<file path="src/rtl/start_sequencer.sv">
// start_sequencer: FIFO-buffered request feeder that strobes an idle timer once per request and reports completion by tag.
module start_sequencer #(
  parameter int ID_W  = 4,
  parameter int DEPTH = 4
) (
  input  logic                     i_clk,
  input  logic                     i_reset,
  input  logic                     i_req_valid,
  output logic                     o_req_ready,
  input  logic [ID_W-1:0]          i_req_id,
  output logic                     o_start,
  input  logic                     i_busy,
  output logic                     o_done,
  output logic [ID_W-1:0]          o_done_id,
  output logic [$clog2(DEPTH):0]   o_fill
);
  localparam int AW = $clog2(DEPTH);
  typedef enum logic [1:0] {IDLE, ISSUE, WAIT} state_t;
  state_t r_state, w_next;
  logic [ID_W-1:0] r_mem [DEPTH];
  logic [AW:0] r_wr, r_rd;
  logic [ID_W-1:0] r_tag, r_done_id;
  logic r_done;
  logic w_full, w_empty, w_push, w_pop, w_done;
  assign w_full      = (r_wr ^ r_rd) == {1'b1, {AW{1'b0}}};
  assign w_empty     = r_wr == r_rd;
  assign w_push      = i_req_valid && !w_full;
  assign o_req_ready = !w_full;
  assign o_fill      = r_wr - r_rd;
  assign o_start     = r_state == ISSUE;
  assign o_done      = r_done;
  assign o_done_id   = r_done_id;
  always_comb begin
    w_pop  = r_state == IDLE && !w_empty && !i_busy;
    w_done = r_state == WAIT && !i_busy;
    w_next = w_pop ? ISSUE : r_state == ISSUE ? WAIT : w_done ? IDLE : r_state;
  end
  always_ff @(posedge i_clk or posedge i_reset) begin
    if (i_reset) begin
      r_state   <= IDLE;
      r_wr      <= '0;
      r_rd      <= '0;
      r_tag     <= '0;
      r_done    <= 1'b0;
      r_done_id <= '0;
    end else begin
      r_state <= w_next;
      r_done  <= w_done;
      if (w_push) r_wr <= r_wr + 1'b1;
      if (w_pop) begin
        r_rd  <= r_rd + 1'b1;
        r_tag <= r_mem[r_rd[AW-1:0]];
      end
      if (w_done) r_done_id <= r_tag;
    end
  end
  // Storage needs no reset: the pointers alone define which entries are live.
  always_ff @(posedge i_clk) begin
    if (w_push) r_mem[r_wr[AW-1:0]] <= i_req_id;
  end
endmodule

</file>
<file path="config.mk">
export PLATFORM = asap7
export DESIGN_NAME = start_sequencer
export DESIGN_NICKNAME = d
export VERILOG_FILES = /design/src/rtl/start_sequencer.sv
export SDC_FILE = /design/constraint.sdc
export NUM_CORES = 1
export LEC_CHECK = 0
export ABC_AREA = 1
export BUFFER_PORTS_ARGS = -buffer_cell BUFx2_ASAP7_75t_R
export CAP_MARGIN = 10
export CORE_ASPECT_RATIO = 2
export CORE_UTILIZATION = 40
export CORNER = WC
export CTS_CLUSTER_SIZE = 28
export DETAILED_ROUTE_END_ITERATION = 6
export PLACE_DENSITY = 0.66
export RECOVER_POWER = 100
export SLEW_MARGIN = 20
export SYNTH_ARGS = -nofsm -noshare
export SYNTH_HDL_FRONTEND = slang
export SYNTH_SLANG_ARGS = --single-unit
</file>
<file path="constraint.sdc">
# times in ps, capacitances in fF
create_clock -name i_clk -period 1188 [get_ports i_clk]
set_clock_uncertainty 5 [all_clocks]
set_input_delay 118.8 -clock i_clk [delete_from_list [all_inputs] [get_ports i_clk]]
set_output_delay 118.8 -clock i_clk [all_outputs]
set_load 5 [all_outputs]
</file>
==> impl_table.tex, run 1 <==
\begin{tabular}{lr}
\hline
Metric & Value \\
\hline
\multicolumn{2}{l}{\textbf{Clock tree}} \\
Number of gates resized after CTS & 0 \\
Insertion delay to the later sink of the worst-skew pair & just under 80 ps \\
CTS Hold Buffers Added & 0 \\
Maximum level of the CTS H-tree & 2 \\
Number of post-CTS setup repair buffers & 0 \\
TritonCTS sink count & 33 \\
Clock transition at the registers of the reported paths & 32 ps \\
Clock root buffer master & BUFx4\_ASAP7\_75t\_R \\
Number of buffers on the longest clock path & 2 \\
TritonCTS clock tree & done \\
TritonCTS buffer count & 5 \\
\multicolumn{2}{l}{\textbf{Floorplan}} \\
Horizontal die dimension & between 7 and 8 um \\
Vertical extent of the die & 13.99 um \\
Area of the die & 111.8 um\^{}2 \\
Effective utilization at floorplan & around 40\% \\
Area of the core region & about 70 um\^{}2 \\
Num rows & 44 \\
Count of pins on the block boundary & 18 \\
\multicolumn{2}{l}{\textbf{Timing}} \\
Max transition margin & 30.73\% \\
Transition time at the pin with the least slew margin & approximately 220 ps \\
Unrepaired setup endpoints after global routing & false \\
Total negative slack & 0 ps \\
Final critical path time including I/O delays and setup & 652.7 ps \\
Number of failing hold endpoints at the final stage & 0 \\
Smallest setup slack after layout & 535.3 ps \\
Max Slew Vio Count & 0 \\
FMAX & 1532 MHz \\
Portion of the clock cycle consumed by the worst path in the final layout & between 50\% and 60\% \\
Final setup fails & 0 \\
\multicolumn{2}{l}{\textbf{Pwr}} \\
Max VDD drop & 1.026 mV \\
Reported leakage power & between 200 and 300 nW \\
Power density over the cells & 5529 nW/um\^{}2 \\
Final total power & 0.0001826 W \\
\multicolumn{2}{l}{\textbf{Synth}} \\
Number of instances in the synthesized netlist & between 200 and 250 \\
Library cell occupying the most area in the post-synthesis netlist & DFFASRHQNx1\_ASAP7\_75t\_R \\
Synth cell types & 25 \\
Top post-synthesis cells by area & DFFASRHQNx1\_ASAP7\_75t\_R, DFFHQNx1\_ASAP7\_75t\_R, OAI21x1\_ASAP7\_75t\_R, NAND3x1\_ASAP7\_75t\_R, NAND2x2\_ASAP7\_75t\_R \\
Count of synthesis-stage warnings from yosys & 1 \\
Post-synthesis instance area & 28.75 um\^{}2 \\
Fraction of registers with async set or reset after synthesis & approximately half \\
Fraction of post-synthesis cell area in the top cell type by area & 22.41\% \\
Primary FF master, synth & DFFASRHQNx1\_ASAP7\_75t\_R \\
Commonest cells in the netlist & INVx1\_ASAP7\_75t\_R, OAI21x1\_ASAP7\_75t\_R, DFFASRHQNx1\_ASAP7\_75t\_R \\
Avg Synthesized Cell Area & 0.1403 um\^{}2 \\
FF+latch count, synth & 33 \\
Portion of the post-synthesis area used by sequential elements & 38.64\% \\
Most numerous cell in the Yosys netlist & INVx1\_ASAP7\_75t\_R \\
\multicolumn{2}{l}{\textbf{Min path}} \\
Hold Path Class & input pin to flip-flop \\
\multicolumn{2}{l}{\textbf{GRT}} \\
Number of global-route vias before repair & 1,622 \\
Global router's overall resource usage & under 10\% \\
Overflow after GRT & 0 \\
First-pass GRT wire length & 725 um \\
Pin count of the biggest net entering global routing & 22 \\
\multicolumn{2}{l}{\textbf{Cells and area}} \\
FILL cells & between 300 and 400 \\
Fraction of layout cells with a size suffix above 1 & 27.23\% \\
N\_diodes & 0 \\
Synth-to-Final Area Change & 14.86\% \\
Post-layout net count & 243 \\
Area of combinational cells with multiple inputs & 14.64 um\^{}2 \\
Seq. cell area & 11.11 um\^{}2 \\
\multicolumn{2}{l}{\textbf{Detailed routing}} \\
Post-detailed-route wirelength per cell & 1.303 um \\
Routed vias & 1,612 \\
Length of routed M3 wiring & between 200 and 250 um \\
Drt total wl & 421 um \\
WL M2 & between 100 and 150 um \\
ANT nets after route & 0 \\
DRC Markers & 0 \\
TritonRoute pass-1 iters & 2 \\
M4 wire len & 20 um \\
Vias/cell & 4.991 \\
DR iter-0 viols & 38 \\
\multicolumn{2}{l}{\textbf{Placed design}} \\
Total half-perimeter wirelength after legalization and detailed placement & 344.8 um \\
Number of buffers added on ports & 17 \\
Final GP Congestion & 0.5050 \\
Worst-case setup slack after placement & 623.5 ps \\
\multicolumn{2}{l}{\textbf{Setup path}} \\
Cell family contributing the most delay on the critical path & flip-flops \\
Crit-path max cell delay & approximately 170 ps \\
Cell-by-cell listing of the critical path & INVx1 -> NAND2x1 -> FAx1 -> XNOR2x2 -> BUFx2 \\
Nature of the critical path endpoint & primary output \\
Critical path arrival & approximately 530 ps \\
Type of the worst setup path & flip-flop to primary output \\
Category of the worst setup path launch point & flip-flop \\
Buffers \& Inverters on Critical Path & 2 \\
Worst path required time & 1064 ps \\
Critical-path maximum fanout & 16 \\
Max stage delay cell, worst path & DFFASRHQNx1\_ASAP7\_75t\_R \\
\multicolumn{2}{l}{\textbf{Outcome}} \\
Result of the run & finished clean \\
\multicolumn{2}{l}{\textbf{Run}} \\
Max-cap check violation count & 0 \\
\hline
\end{tabular}
## final cells by class
type	instances	area share [%]
clock buffer	6	2.163
clock inverter	2	0.3532
inverter	36	4.812
multi-input combinational	121	44.33
sequential	33	33.64
tap	88	7.770
tie	17	2.252
timing repair buffer	20	4.680
## layer usage
metal	global-route usage (%)	vias up	share of wire [%]
M1	-	670	-
M2	9.488	882	34
M3	11.47	44	56
M4	1.563	16	4.8
M5	2.633	0	4.0
M6	0	0	0
M7	0	-	0
## flip-flops by register name, summed over array words and instances, names as in the netlist
name and flops:
r_mem 16, r_state 2, r_wr 3, o_done 1, r_tag 4, o_done_id 4
r_rd 3
## stage by stage
step	cell area, um^2	hold WS, ps	instances	utilization [%]
after CTS	33.08	64.47	323	46.88
after global routing	33.02	64.09	323	46.80
final	33.02	66.56	323	46.80
after global placement	32.02	80.07	313	45.37
after detailed placement	32.25	80.97	315	45.70
after floorplan	29.45	77.43	221	-
## power breakdown
part | switching [W] | internal, W
Sequential | 0.0000116 | 0.0000465
Combinational | 0.0000620 | 0.0000444
Clock | 0.00000871 | 0.00000908
## cells in the final DEF (no fill, tap or decap)
master / instances
BUFx10_ASAP7_75t_R: 1
NAND3x1_ASAP7_75t_R: 16
XNOR2x2_ASAP7_75t_R: 6
OR3x1_ASAP7_75t_R: 1
OA21x2_ASAP7_75t_R: 4
NAND2x1_ASAP7_75t_R: 13
XOR2x2_ASAP7_75t_R: 4
INVx1_ASAP7_75t_R: 36
DFFASRHQNx1_ASAP7_75t_R: 17
BUFx2_ASAP7_75t_R: 18
OAI22x1_ASAP7_75t_R: 4
DFFHQNx1_ASAP7_75t_R: 16
OAI21x1_ASAP7_75t_R: 25
AND2x2_ASAP7_75t_R: 6
NOR2x1_ASAP7_75t_R: 11
AOI21x1_ASAP7_75t_R: 3
FAx1_ASAP7_75t_R: 1
TIEHIx1_ASAP7_75t_R: 17
BUFx4_ASAP7_75t_R: 5
NAND2x2_ASAP7_75t_R: 16
AO21x1_ASAP7_75t_R: 10
INVx2_ASAP7_75t_R: 1
INVx3_ASAP7_75t_R: 1
BUFx4f_ASAP7_75t_R: 2
AND3x1_ASAP7_75t_R: 1
## cell families (layout without fill, tap and decap cells)
logic type / Yosys count / after routing / share of synthesized area [%]
other: 1 / 17 / 0.1521
adders and majority gates: 1 / 1 / 0.7099
xor gates and xnor gates: 10 / 10 / 5.578
buffers and inverters: 50 / 64 / 10.09
and+or+nand+nor: 64 / 64 / 26.98
DFF: 33 / 33 / 38.64
AOI/OAI and AO/OA: 46 / 46 / 17.85
## path summary, 6_finish.rpt
check	from	endpoint	slack, ps	cells past startpoint
setup / recovery	r_rd[0]$_DFFE_PP0P_	o_fill[2]	535	5
hold / removal	i_busy	r_state[1]$_DFFE_PP0P_	67	2
setup reg to reg	r_rd[0]$_DFFE_PP0P_	r_mem[1][3]$_DFFE_PP_	666	6
hold reg to reg	r_tag[0]$_DFFE_PP0P_	r_tag[0]$_DFFE_PP0P_	80	1
max in group asynchronous	i_reset	o_done_id[1]$_DFFE_PP0P_	1044	2
min in group asynchronous	i_reset	r_rd[2]$_DFFE_PP0P_	87	2
## worst reg2reg max path: cells and delay by family (launching register included)
kind	cells	stage delay, ps
buffers and inverters	1	106
xor gates and xnor gates	1	82
and+or+nand+nor	3	115
DFF	1	169
AOI/OAI and AO/OA	1	22
Note: power is estimated with default switching activity, not from simulation.
==> run 2: changes to the inputs <==
--- a/config.mk
+++ b/config.mk
@@ -5,7 +5,7 @@
 export SDC_FILE = /design/constraint.sdc
 export NUM_CORES = 1
 export LEC_CHECK = 0
-export ABC_AREA = 1
+export ABC_AREA = 0
 export BUFFER_PORTS_ARGS = -buffer_cell BUFx2_ASAP7_75t_R
 export CAP_MARGIN = 10
 export CORE_ASPECT_RATIO = 2
@@ -13,7 +13,7 @@
 export CORNER = WC
 export CTS_CLUSTER_SIZE = 28
 export DETAILED_ROUTE_END_ITERATION = 6
-export PLACE_DENSITY = 0.66
+export PLACE_DENSITY = 0.67
 export RECOVER_POWER = 100
 export SLEW_MARGIN = 20
 export SYNTH_ARGS = -nofsm -noshare
==> constraint.sdc (replaced) <==
# times in ps, capacitances in fF
create_clock -name i_clk -period 644 [get_ports i_clk]
set_clock_uncertainty 5 [all_clocks]
set_input_delay 64.4 -clock i_clk [delete_from_list [all_inputs] [get_ports i_clk]]
set_output_delay 64.4 -clock i_clk [all_outputs]
set_load 5 [all_outputs]
==> impl_table.tex, run 2 <==
\begin{tabular}{lr}
\hline
Metric & Value \\
\hline
\multicolumn{2}{l}{\textbf{Outcome}} \\
Result of the run & finished clean (unchanged) \\
\multicolumn{2}{l}{\textbf{Min path}} \\
Hold Path Class & input pin to async pin (was input pin to flip-flop) \\
\multicolumn{2}{l}{\textbf{Clock tree}} \\
CTS Hold Buffers Added & 0 (unchanged) \\
TritonCTS clock tree & done (unchanged) \\
TritonCTS sink count & 33 (unchanged) \\
Maximum level of the CTS H-tree & 2 (unchanged) \\
Clock transition at the registers of the reported paths & 32 ps (about the same) \\
TritonCTS buffer count & 5 (unchanged) \\
Number of post-CTS setup repair buffers & 0 (unchanged) \\
Insertion delay to the later sink of the worst-skew pair & 80 ps (was 79 ps) \\
Number of buffers on the longest clock path & 2 (unchanged) \\
Clock root buffer master & BUFx4\_ASAP7\_75t\_R (unchanged) \\
Number of gates resized after CTS & 0 (unchanged) \\
\multicolumn{2}{l}{\textbf{Setup path}} \\
Crit-path max cell delay & 149 ps (was 169 ps) \\
Critical path arrival & 473 ps (was 529 ps) \\
Nature of the critical path endpoint & primary output (unchanged) \\
Buffers \& Inverters on Critical Path & 2 (unchanged) \\
Category of the worst setup path launch point & flip-flop (unchanged) \\
Max stage delay cell, worst path & DFFASRHQNx1\_ASAP7\_75t\_R (unchanged) \\
Register-to-register path setup slack & 188 ps (was 666 ps) \\
Critical-path maximum fanout & 13 (was 16) \\
Worst path required time & 575 ps (was 1064 ps) \\
Cell family contributing the most delay on the critical path & flip-flops (unchanged) \\
Type of the worst setup path & flip-flop to primary output (unchanged) \\
Cell-by-cell listing of the critical path & INVx1 -> FAx1 -> XNOR2x2 -> BUFx2 (was INVx1 -> NAND2x1 -> FAx1 -> XNOR2x2 -> BUFx2) \\
\multicolumn{2}{l}{\textbf{Floorplan}} \\
Horizontal die dimension & 7.492 um (was 7.994 um) \\
Count of pins on the block boundary & 18 (unchanged) \\
Effective utilization at floorplan & 40.97\% (was 40.74\%) \\
Vertical extent of the die & 12.98 um (was 13.99 um) \\
Area of the core region & 58.90 um\^{}2 (was 70.57 um\^{}2) \\
Area of the die & 97.28 um\^{}2 (was 111.8 um\^{}2) \\
Num rows & 40 (was 44) \\
\multicolumn{2}{l}{\textbf{Synth}} \\
Share of the synthesized area in compound gates (AO/OA/AOI/OAI) & 18.67\% (was 17.85\%) \\
Count of synthesis-stage warnings from yosys & 1 (unchanged) \\
Fraction of registers with async set or reset after synthesis & 51.52\% (unchanged) \\
Commonest cells in the netlist & INVx1\_ASAP7\_75t\_R, DFFASRHQNx1\_ASAP7\_75t\_R, OA21x2\_ASAP7\_75t\_R (was INVx1\_ASAP7\_75t\_R, OAI21x1\_ASAP7\_75t\_R, DFFASRHQNx1\_ASAP7\_75t\_R) \\
Library cell occupying the most area in the post-synthesis netlist & DFFASRHQNx1\_ASAP7\_75t\_R (unchanged) \\
Primary FF master, synth & DFFASRHQNx1\_ASAP7\_75t\_R (unchanged) \\
XOR/XNOR share of the synthesized area & 7.432\% (was 5.578\%) \\
Avg Synthesized Cell Area & 0.1395 um\^{}2 (was 0.1403 um\^{}2) \\
Top post-synthesis cells by area & DFFASRHQNx1\_ASAP7\_75t\_R, DFFHQNx1\_ASAP7\_75t\_R, OA21x2\_ASAP7\_75t\_R, INVx1\_ASAP7\_75t\_R, OR4x1\_ASAP7\_75t\_R (was DFFASRHQNx1\_ASAP7\_75t\_R, DFFHQNx1\_ASAP7\_75t\_R, OAI21x1\_ASAP7\_75t\_R, NAND3x1\_ASAP7\_75t\_R, NAND2x2\_ASAP7\_75t\_R) \\
Main combinational cell family by area after synthesis & compound AO/OA/AOI/OAI gates (was simple AND/OR/NAND/NOR gates) \\
Number of instances in the synthesized netlist & 173 (was 205) \\
Post-synthesis instance area & 24.13 um\^{}2 (was 28.75 um\^{}2) \\
Fraction of post-synthesis cell area in the top cell type by area & 26.71\% (was 22.41\%) \\
Area share of fa/ha/maj cells after synthesis & 0.8459\% (was 0.7099\%) \\
Synth cell types & 26 (was 25) \\
FF+latch count, synth & 33 (unchanged) \\
Most numerous cell in the Yosys netlist & INVx1\_ASAP7\_75t\_R (unchanged) \\
Portion of the post-synthesis area used by sequential elements & 46.04\% (was 38.64\%) \\
Post-synthesis simple-gate area fraction & 16.68\% (was 26.98\%) \\
\multicolumn{2}{l}{\textbf{Timing}} \\
Final setup fails & 0 (unchanged) \\
Unrepaired setup endpoints after global routing & false (unchanged) \\
Max Slew Vio Count & 0 (unchanged) \\
Final critical path time including I/O delays and setup & roughly 540 ps \\
Transition time at the pin with the least slew margin & 147.5 ps (was 221.7 ps) \\
Max transition margin & 53.91\% (was 30.73\%) \\
FMAX & 1842 MHz \\
Portion of the clock cycle consumed by the worst path in the final layout & 84.28\% \\
Number of failing hold endpoints at the final stage & 0 (unchanged) \\
Total negative slack & 0 ps (unchanged) \\
\multicolumn{2}{l}{\textbf{Cells and area}} \\
End-of-flow core utilization & 48.56\% (was 46.80\%) \\
Fraction of layout cells with a size suffix above 1 & 34.60\% (was 27.23\%) \\
Most common cell after layout, fill and taps aside & INVx1\_ASAP7\_75t\_R (unchanged) \\
Flip-flop count of the largest register, all copies and words added & 16 (unchanged) \\
Synth-to-Final Area Change & 18.55\% (was 14.86\%) \\
N\_diodes & 0 (unchanged) \\
Post-layout net count & 219 (was 243) \\
Commonest non-fill, non-tap cells in the layout & INVx1\_ASAP7\_75t\_R, BUFx2\_ASAP7\_75t\_R, OA21x2\_ASAP7\_75t\_R, DFFASRHQNx1\_ASAP7\_75t\_R, TIEHIx1\_ASAP7\_75t\_R (was INVx1\_ASAP7\_75t\_R, OAI21x1\_ASAP7\_75t\_R, BUFx2\_ASAP7\_75t\_R) \\
\multicolumn{2}{l}{\textbf{Placed design}} \\
Final GP Congestion & 0.4940 (was 0.5050) \\
Total half-perimeter wirelength after legalization and detailed placement & 326.2 um (was 344.8 um) \\
Number of buffers added on ports & 17 (unchanged) \\
\multicolumn{2}{l}{\textbf{Detailed routing}} \\
Routed vias & 1,563 (was 1,612) \\
Drt total wl & 412 um (was 421 um) \\
TritonRoute pass-1 iters & 2 (unchanged) \\
Vias/cell & 5.371 (was 4.991) \\
ANT nets after route & 0 (unchanged) \\
DRC Markers & 0 (unchanged) \\
Post-detailed-route wirelength per cell & 1.416 um (was 1.303 um) \\
DR iter-0 viols & 10 (was 38) \\
\multicolumn{2}{l}{\textbf{Run}} \\
Max-cap check violation count & 0 (unchanged) \\
\multicolumn{2}{l}{\textbf{Pwr}} \\
Power density over the cells & 10,560 nW/um\^{}2 (was 5529 nW/um\^{}2) \\
Max VDD drop & 3.825 mV (was 1.026 mV) \\
Reported leakage power & 250.5 nW (was 275.8 nW) \\
\multicolumn{2}{l}{\textbf{GRT}} \\
Number of global-route vias before repair & 1,425 (was 1,622) \\
Pin count of the biggest net entering global routing & 20 (was 22) \\
Overflow after GRT & 0 (unchanged) \\
First-pass GRT wire length & 672 um (was 725 um) \\
Global router's overall resource usage & 5.630\% (was 5.183\%) \\
\hline
\end{tabular}
-- run 2: cell types whose count changed after synthesis, moves of 4 or more --
| cell | before | now |
|---|---|---|
| BUFx3_ASAP7_75t_R | 4 | 0 |
| OAI21x1_ASAP7_75t_R | 25 | 0 |
| OA21x2_ASAP7_75t_R | 4 | 17 |
| NAND3x1_ASAP7_75t_R | 16 | 0 |
| AND4x1_ASAP7_75t_R | 0 | 4 |
| OAI22x1_ASAP7_75t_R | 4 | 0 |
| NAND2x2_ASAP7_75t_R | 16 | 0 |
| OA211x2_ASAP7_75t_R | 0 | 8 |
| NOR2x1_ASAP7_75t_R | 10 | 2 |
| OR4x1_ASAP7_75t_R | 0 | 13 |
-- run 2: layer usage --
layer	wire (um)	up-vias	share of wire, %	global-route usage (%)
M7	0	-	0	0
M6	0	0	0	0
M5	17	0	4.1	2.885
M4	23	18	5.6	2.250
M3	241	60	58	13.07
M2	129	866	31	9.073
M1	-	619	-	-
-- run 2: layout make-up --
type | instances | area, um^2
clock buffer | 6 | 0.5832
clock inverter | 2 | 0.1458
fill | 354 | 30.30
inverter | 35 | 1.575
multi-input combinational | 96 | 10.51
sequential | 33 | 11.11
tap | 80 | 2.333
tie | 17 | 0.7436
timing repair buffer | 22 | 1.604
-- run 2: power by group --
| part | total [W] | switching, W | internal (W) |
|---|---|---|---|
| logic | 0.000165 | 0.0000865 | 0.0000784 |
| clock network | 0.0000294 | 0.0000163 | 0.0000131 |
| registers | 0.000108 | 0.0000185 | 0.0000891 |
-- run 2: per-stage QoR --
stage	instance area, um^2	setup WS (ps)	instances	total power [W]	hold slack, ps
after CTS	28.40	99.05	288	0.0003032	11.57
after global routing	28.61	83.55	291	0.0003135	8.195
after global placement	27.67	192.5	280	0.0002740	93.51
after detailed placement	27.67	188.6	280	0.0002744	94.55
after floorplan	24.83	235.5	189	0.0002558	69.30
final	28.61	101.3	291	0.0003021	10.92
-- run 2: path summary, 6_finish.rpt --
path / from / endpoint / cells past startpoint
min reg2reg: r_wr[2]$_DFFE_PP0P_ / r_wr[2]$_DFFE_PP0P_ / 1
min: i_reset / r_wr[2]$_DFFE_PP0P_ / 3
max: r_wr[1]$_DFFE_PP0P_ / o_fill[2] / 4
min in group i_clk: i_busy / r_state[1]$_DFFE_PP0P_ / 2
max reg2reg: r_wr[1]$_DFFE_PP0P_ / r_wr[2]$_DFFE_PP0P_ / 4
max in group asynchronous: i_reset / r_tag[2]$_DFFE_PP0P_ / 5
-- run 2: cell families (layout without fill, tap and decap cells) --
group           count (synthesis)  in the layout
compound gates                 41             41
xor+xnor                       11             11
fa+ha+maj                       1              1
buf+inv                        43             65
flops                          33             33
other cells                     1             17
simple gates                   43             43
-- run 2: worst min-delay path, stage by stage --
cell and delay, ps:
BUFx2_ASAP7_75t_R 23, BUFx2_ASAP7_75t_R 26, INVx1_ASAP7_75t_R 25
==> run 3: changes to the inputs <==
--- a/config.mk
+++ b/config.mk
@@ -13,7 +13,7 @@
 export CORNER = WC
 export CTS_CLUSTER_SIZE = 28
 export DETAILED_ROUTE_END_ITERATION = 6
-export PLACE_DENSITY = 0.67
+export PLACE_DENSITY = 0.69
 export RECOVER_POWER = 100
 export SLEW_MARGIN = 20
 export SYNTH_ARGS = -nofsm -noshare
==> constraint.sdc (replaced) <==
# times in ps, capacitances in fF
create_clock -name i_clk -period 499 [get_ports i_clk]
set_clock_uncertainty 5 [all_clocks]
set_input_delay 49.9 -clock i_clk [delete_from_list [all_inputs] [get_ports i_clk]]
set_output_delay 49.9 -clock i_clk [all_outputs]
set_load 5 [all_outputs]
==> impl_table.tex, run 3 (synthesized netlist as in run 2, its figures left out) <==
\begin{tabular}{lr}
\hline
Metric & Value \\
\hline
\multicolumn{2}{l}{\textbf{Cells and area}} \\
FILL cells & 347 (was 354) \\
Area of combinational cells with multiple inputs & 10.51 um\^{}2 (unchanged) \\
Seq. cell area & 11.11 um\^{}2 (unchanged) \\
Flip-flop count of the largest register, all copies and words added & 16 (unchanged) \\
Synth-to-Final Area Change & 20.30\% (was 18.55\%) \\
Summed area of non-filler cells in the final layout & 29.03 um\^{}2 (was 28.61 um\^{}2) \\
Post-layout net count & 220 (was 219) \\
Fraction of layout cells with a size suffix above 1 & 34.60\% (unchanged) \\
Commonest non-fill, non-tap cells in the layout & INVx1\_ASAP7\_75t\_R, BUFx2\_ASAP7\_75t\_R, OA21x2\_ASAP7\_75t\_R, DFFASRHQNx1\_ASAP7\_75t\_R, TIEHIx1\_ASAP7\_75t\_R (unchanged) \\
N\_diodes & 0 (unchanged) \\
End-of-flow core utilization & 49.28\% (was 48.56\%) \\
Most common cell after layout, fill and taps aside & INVx1\_ASAP7\_75t\_R (unchanged) \\
\multicolumn{2}{l}{\textbf{Detailed routing}} \\
Post-detailed-route wirelength per cell & 1.388 um (was 1.416 um) \\
TritonRoute pass-1 iters & 2 (unchanged) \\
Routed vias & 1,503 (was 1,563) \\
DRC Markers & 0 (unchanged) \\
DR iter-0 viols & 6 (was 10) \\
Vias/cell & 5.165 (was 5.371) \\
Drt total wl & 404 um (was 412 um) \\
ANT nets after route & 0 (unchanged) \\
\multicolumn{2}{l}{\textbf{Timing}} \\
Max Slew Vio Count & 0 (unchanged) \\
Transition time at the pin with the least slew margin & 225.7 ps (was 147.5 ps) \\
Max transition margin & 29.47\% (was 53.91\%) \\
Final setup fails & 0 (unchanged) \\
Final critical path time including I/O delays and setup & 470.5 ps \\
Unrepaired setup endpoints after global routing & false (unchanged) \\
Number of failing hold endpoints at the final stage & 0 (unchanged) \\
Portion of the clock cycle consumed by the worst path in the final layout & between 90\% and 100\% \\
FMAX & 2125 MHz \\
Total negative slack & 0 ps (unchanged) \\
\multicolumn{2}{l}{\textbf{Floorplan}} \\
Count of pins on the block boundary & 18 (unchanged) \\
Vertical extent of the die & 12.98 um (unchanged) \\
Num rows & 40 (unchanged) \\
Horizontal die dimension & 7.492 um (unchanged) \\
Area of the core region & 58.90 um\^{}2 (unchanged) \\
Area of the die & 97.28 um\^{}2 (unchanged) \\
Effective utilization at floorplan & 40.97\% (unchanged) \\
\multicolumn{2}{l}{\textbf{Setup path}} \\
Critical path arrival & 416 ps (was 473 ps) \\
Origin of the worst setup path & r\_wr[0]\$\_DFFE\_PP0P\_ (was r\_wr[1]\$\_DFFE\_PP0P\_) \\
Start of the worst register-to-register path & r\_rd[0]\$\_DFFE\_PP0P\_ (was r\_wr[1]\$\_DFFE\_PP0P\_) \\
Worst path required time & 444 ps (was 575 ps) \\
Category of the worst setup path launch point & flip-flop (unchanged) \\
Critical-path maximum fanout & 17 (was 13) \\
Type of the worst setup path & flip-flop to primary output (unchanged) \\
Nature of the critical path endpoint & primary output (unchanged) \\
\multicolumn{2}{l}{\textbf{Min path}} \\
Startpoint of the worst hold path & i\_req\_id[0] \\
Hold Path Class & input pin to flip-flop (was input pin to async pin) \\
\multicolumn{2}{l}{\textbf{Placed design}} \\
Total half-perimeter wirelength after legalization and detailed placement & 330.6 um (was 326.2 um) \\
Number of buffers added on ports & 17 (unchanged) \\
Area of placed instances & 27.82 um\^{}2 (was 27.67 um\^{}2) \\
Final GP Congestion & 0.5006 (was 0.4940) \\
\multicolumn{2}{l}{\textbf{Pwr}} \\
Max VDD drop & 5.914 mV (was 3.825 mV) \\
Reported leakage power & 260.8 nW (was 250.5 nW) \\
Power density over the cells & 14,020 nW/um\^{}2 (was 10,560 nW/um\^{}2) \\
\multicolumn{2}{l}{\textbf{Clock tree}} \\
TritonCTS buffer count & 5 (unchanged) \\
TritonCTS clock tree & done (unchanged) \\
Clock root buffer master & BUFx4\_ASAP7\_75t\_R (unchanged) \\
Insertion delay to the later sink of the worst-skew pair & 79 ps (was 80 ps) \\
Number of buffers on the longest clock path & 2 (unchanged) \\
Maximum level of the CTS H-tree & 2 (unchanged) \\
TritonCTS sink count & 33 (unchanged) \\
Clock transition at the registers of the reported paths & 31 ps (was 32 ps) \\
\multicolumn{2}{l}{\textbf{GRT}} \\
Number of global-route vias before repair & 1,482 (was 1,425) \\
Global router's overall resource usage & 5.452\% (was 5.630\%) \\
Pin count of the biggest net entering global routing & 19 (was 20) \\
Overflow after GRT & 0 (unchanged) \\
First-pass GRT wire length & 659 um (was 672 um) \\
\multicolumn{2}{l}{\textbf{Run}} \\
Max-cap check violation count & 0 (unchanged) \\
\multicolumn{2}{l}{\textbf{Outcome}} \\
Result of the run & finished clean (unchanged) \\
\hline
\end{tabular}
run 3: final cells by class:
class                      count  area share [%]
sequential                    33           38.27
clock buffer                   7           3.666
tap                           80           8.036
multi-input combinational     96           36.21
timing repair buffer          23           5.826
tie                           17           2.562
inverter                      35           5.424
run 3: stage by stage:
stage / power [W] / std cells / hold WS (ps) / setup slack, ps
2_1_floorplan: 0.0003300 / 189 / 54.80 / 90.46
3_3_place_gp: 0.0003547 / 282 / 85.37 / 66.19
3_5_place_dp: 0.0003565 / 282 / 85.51 / 61.57
4_1_cts: 0.0004095 / 291 / 3.554 / 7.547
5_1_grt: 0.0004216 / 291 / 3.987 / 16.77
6_report: 0.0004070 / 291 / 6.065 / 28.49
run 3: report_power, final:
group          switching [W]  internal [W]  leakage [nW]
clock              0.0000199     0.0000327          20.0
combinational       0.000116      0.000103           148
sequential         0.0000203      0.000115          93.0
run 3: timing repair:
| item | in CTS | in global routing |
|---|---|---|
| endpoints found under the hold margin | 1 | 0 |
| endpoints found under the setup margin | 1 | 1 |
| resized for setup | 0 | 1 |
| setup buffers | 1 | 0 |
| hold buffers | 1 | 0 |
run 3: worst max-delay path, cell delays in order, from the launching register on:
cell and delay, ps:
DFFASRHQNx1_ASAP7_75t_R 100, BUFx3_ASAP7_75t_R 61, NAND2x1_ASAP7_75t_R 28, FAx1_ASAP7_75t_R 39, XNOR2x2_ASAP7_75t_R 66, BUFx2_ASAP7_75t_R 42
run 3: metal layers:
layer	up-vias	GRT usage (%)	wire length [um]
M1	620	-	-
M2	832	7.775	119
M3	35	13.89	250
M4	16	1.833	18
M5	0	2.588	16
M6	0	0	0
M7	-	0	0
run 3: worst paths after layout:
path,end,slack [ps],cells past startpoint
max,o_fill[2],28,5
min,r_mem[2][0]$_DFFE_PP_,6,2
max reg2reg,r_mem[1][3]$_DFFE_PP_,53,7
min reg2reg,r_wr[2]$_DFFE_PP0P_,96,1
max in group asynchronous,o_done_id[2]$_DFFE_PP0P_,421,2
min in group asynchronous,r_wr[2]$_DFFE_PP0P_,18,2
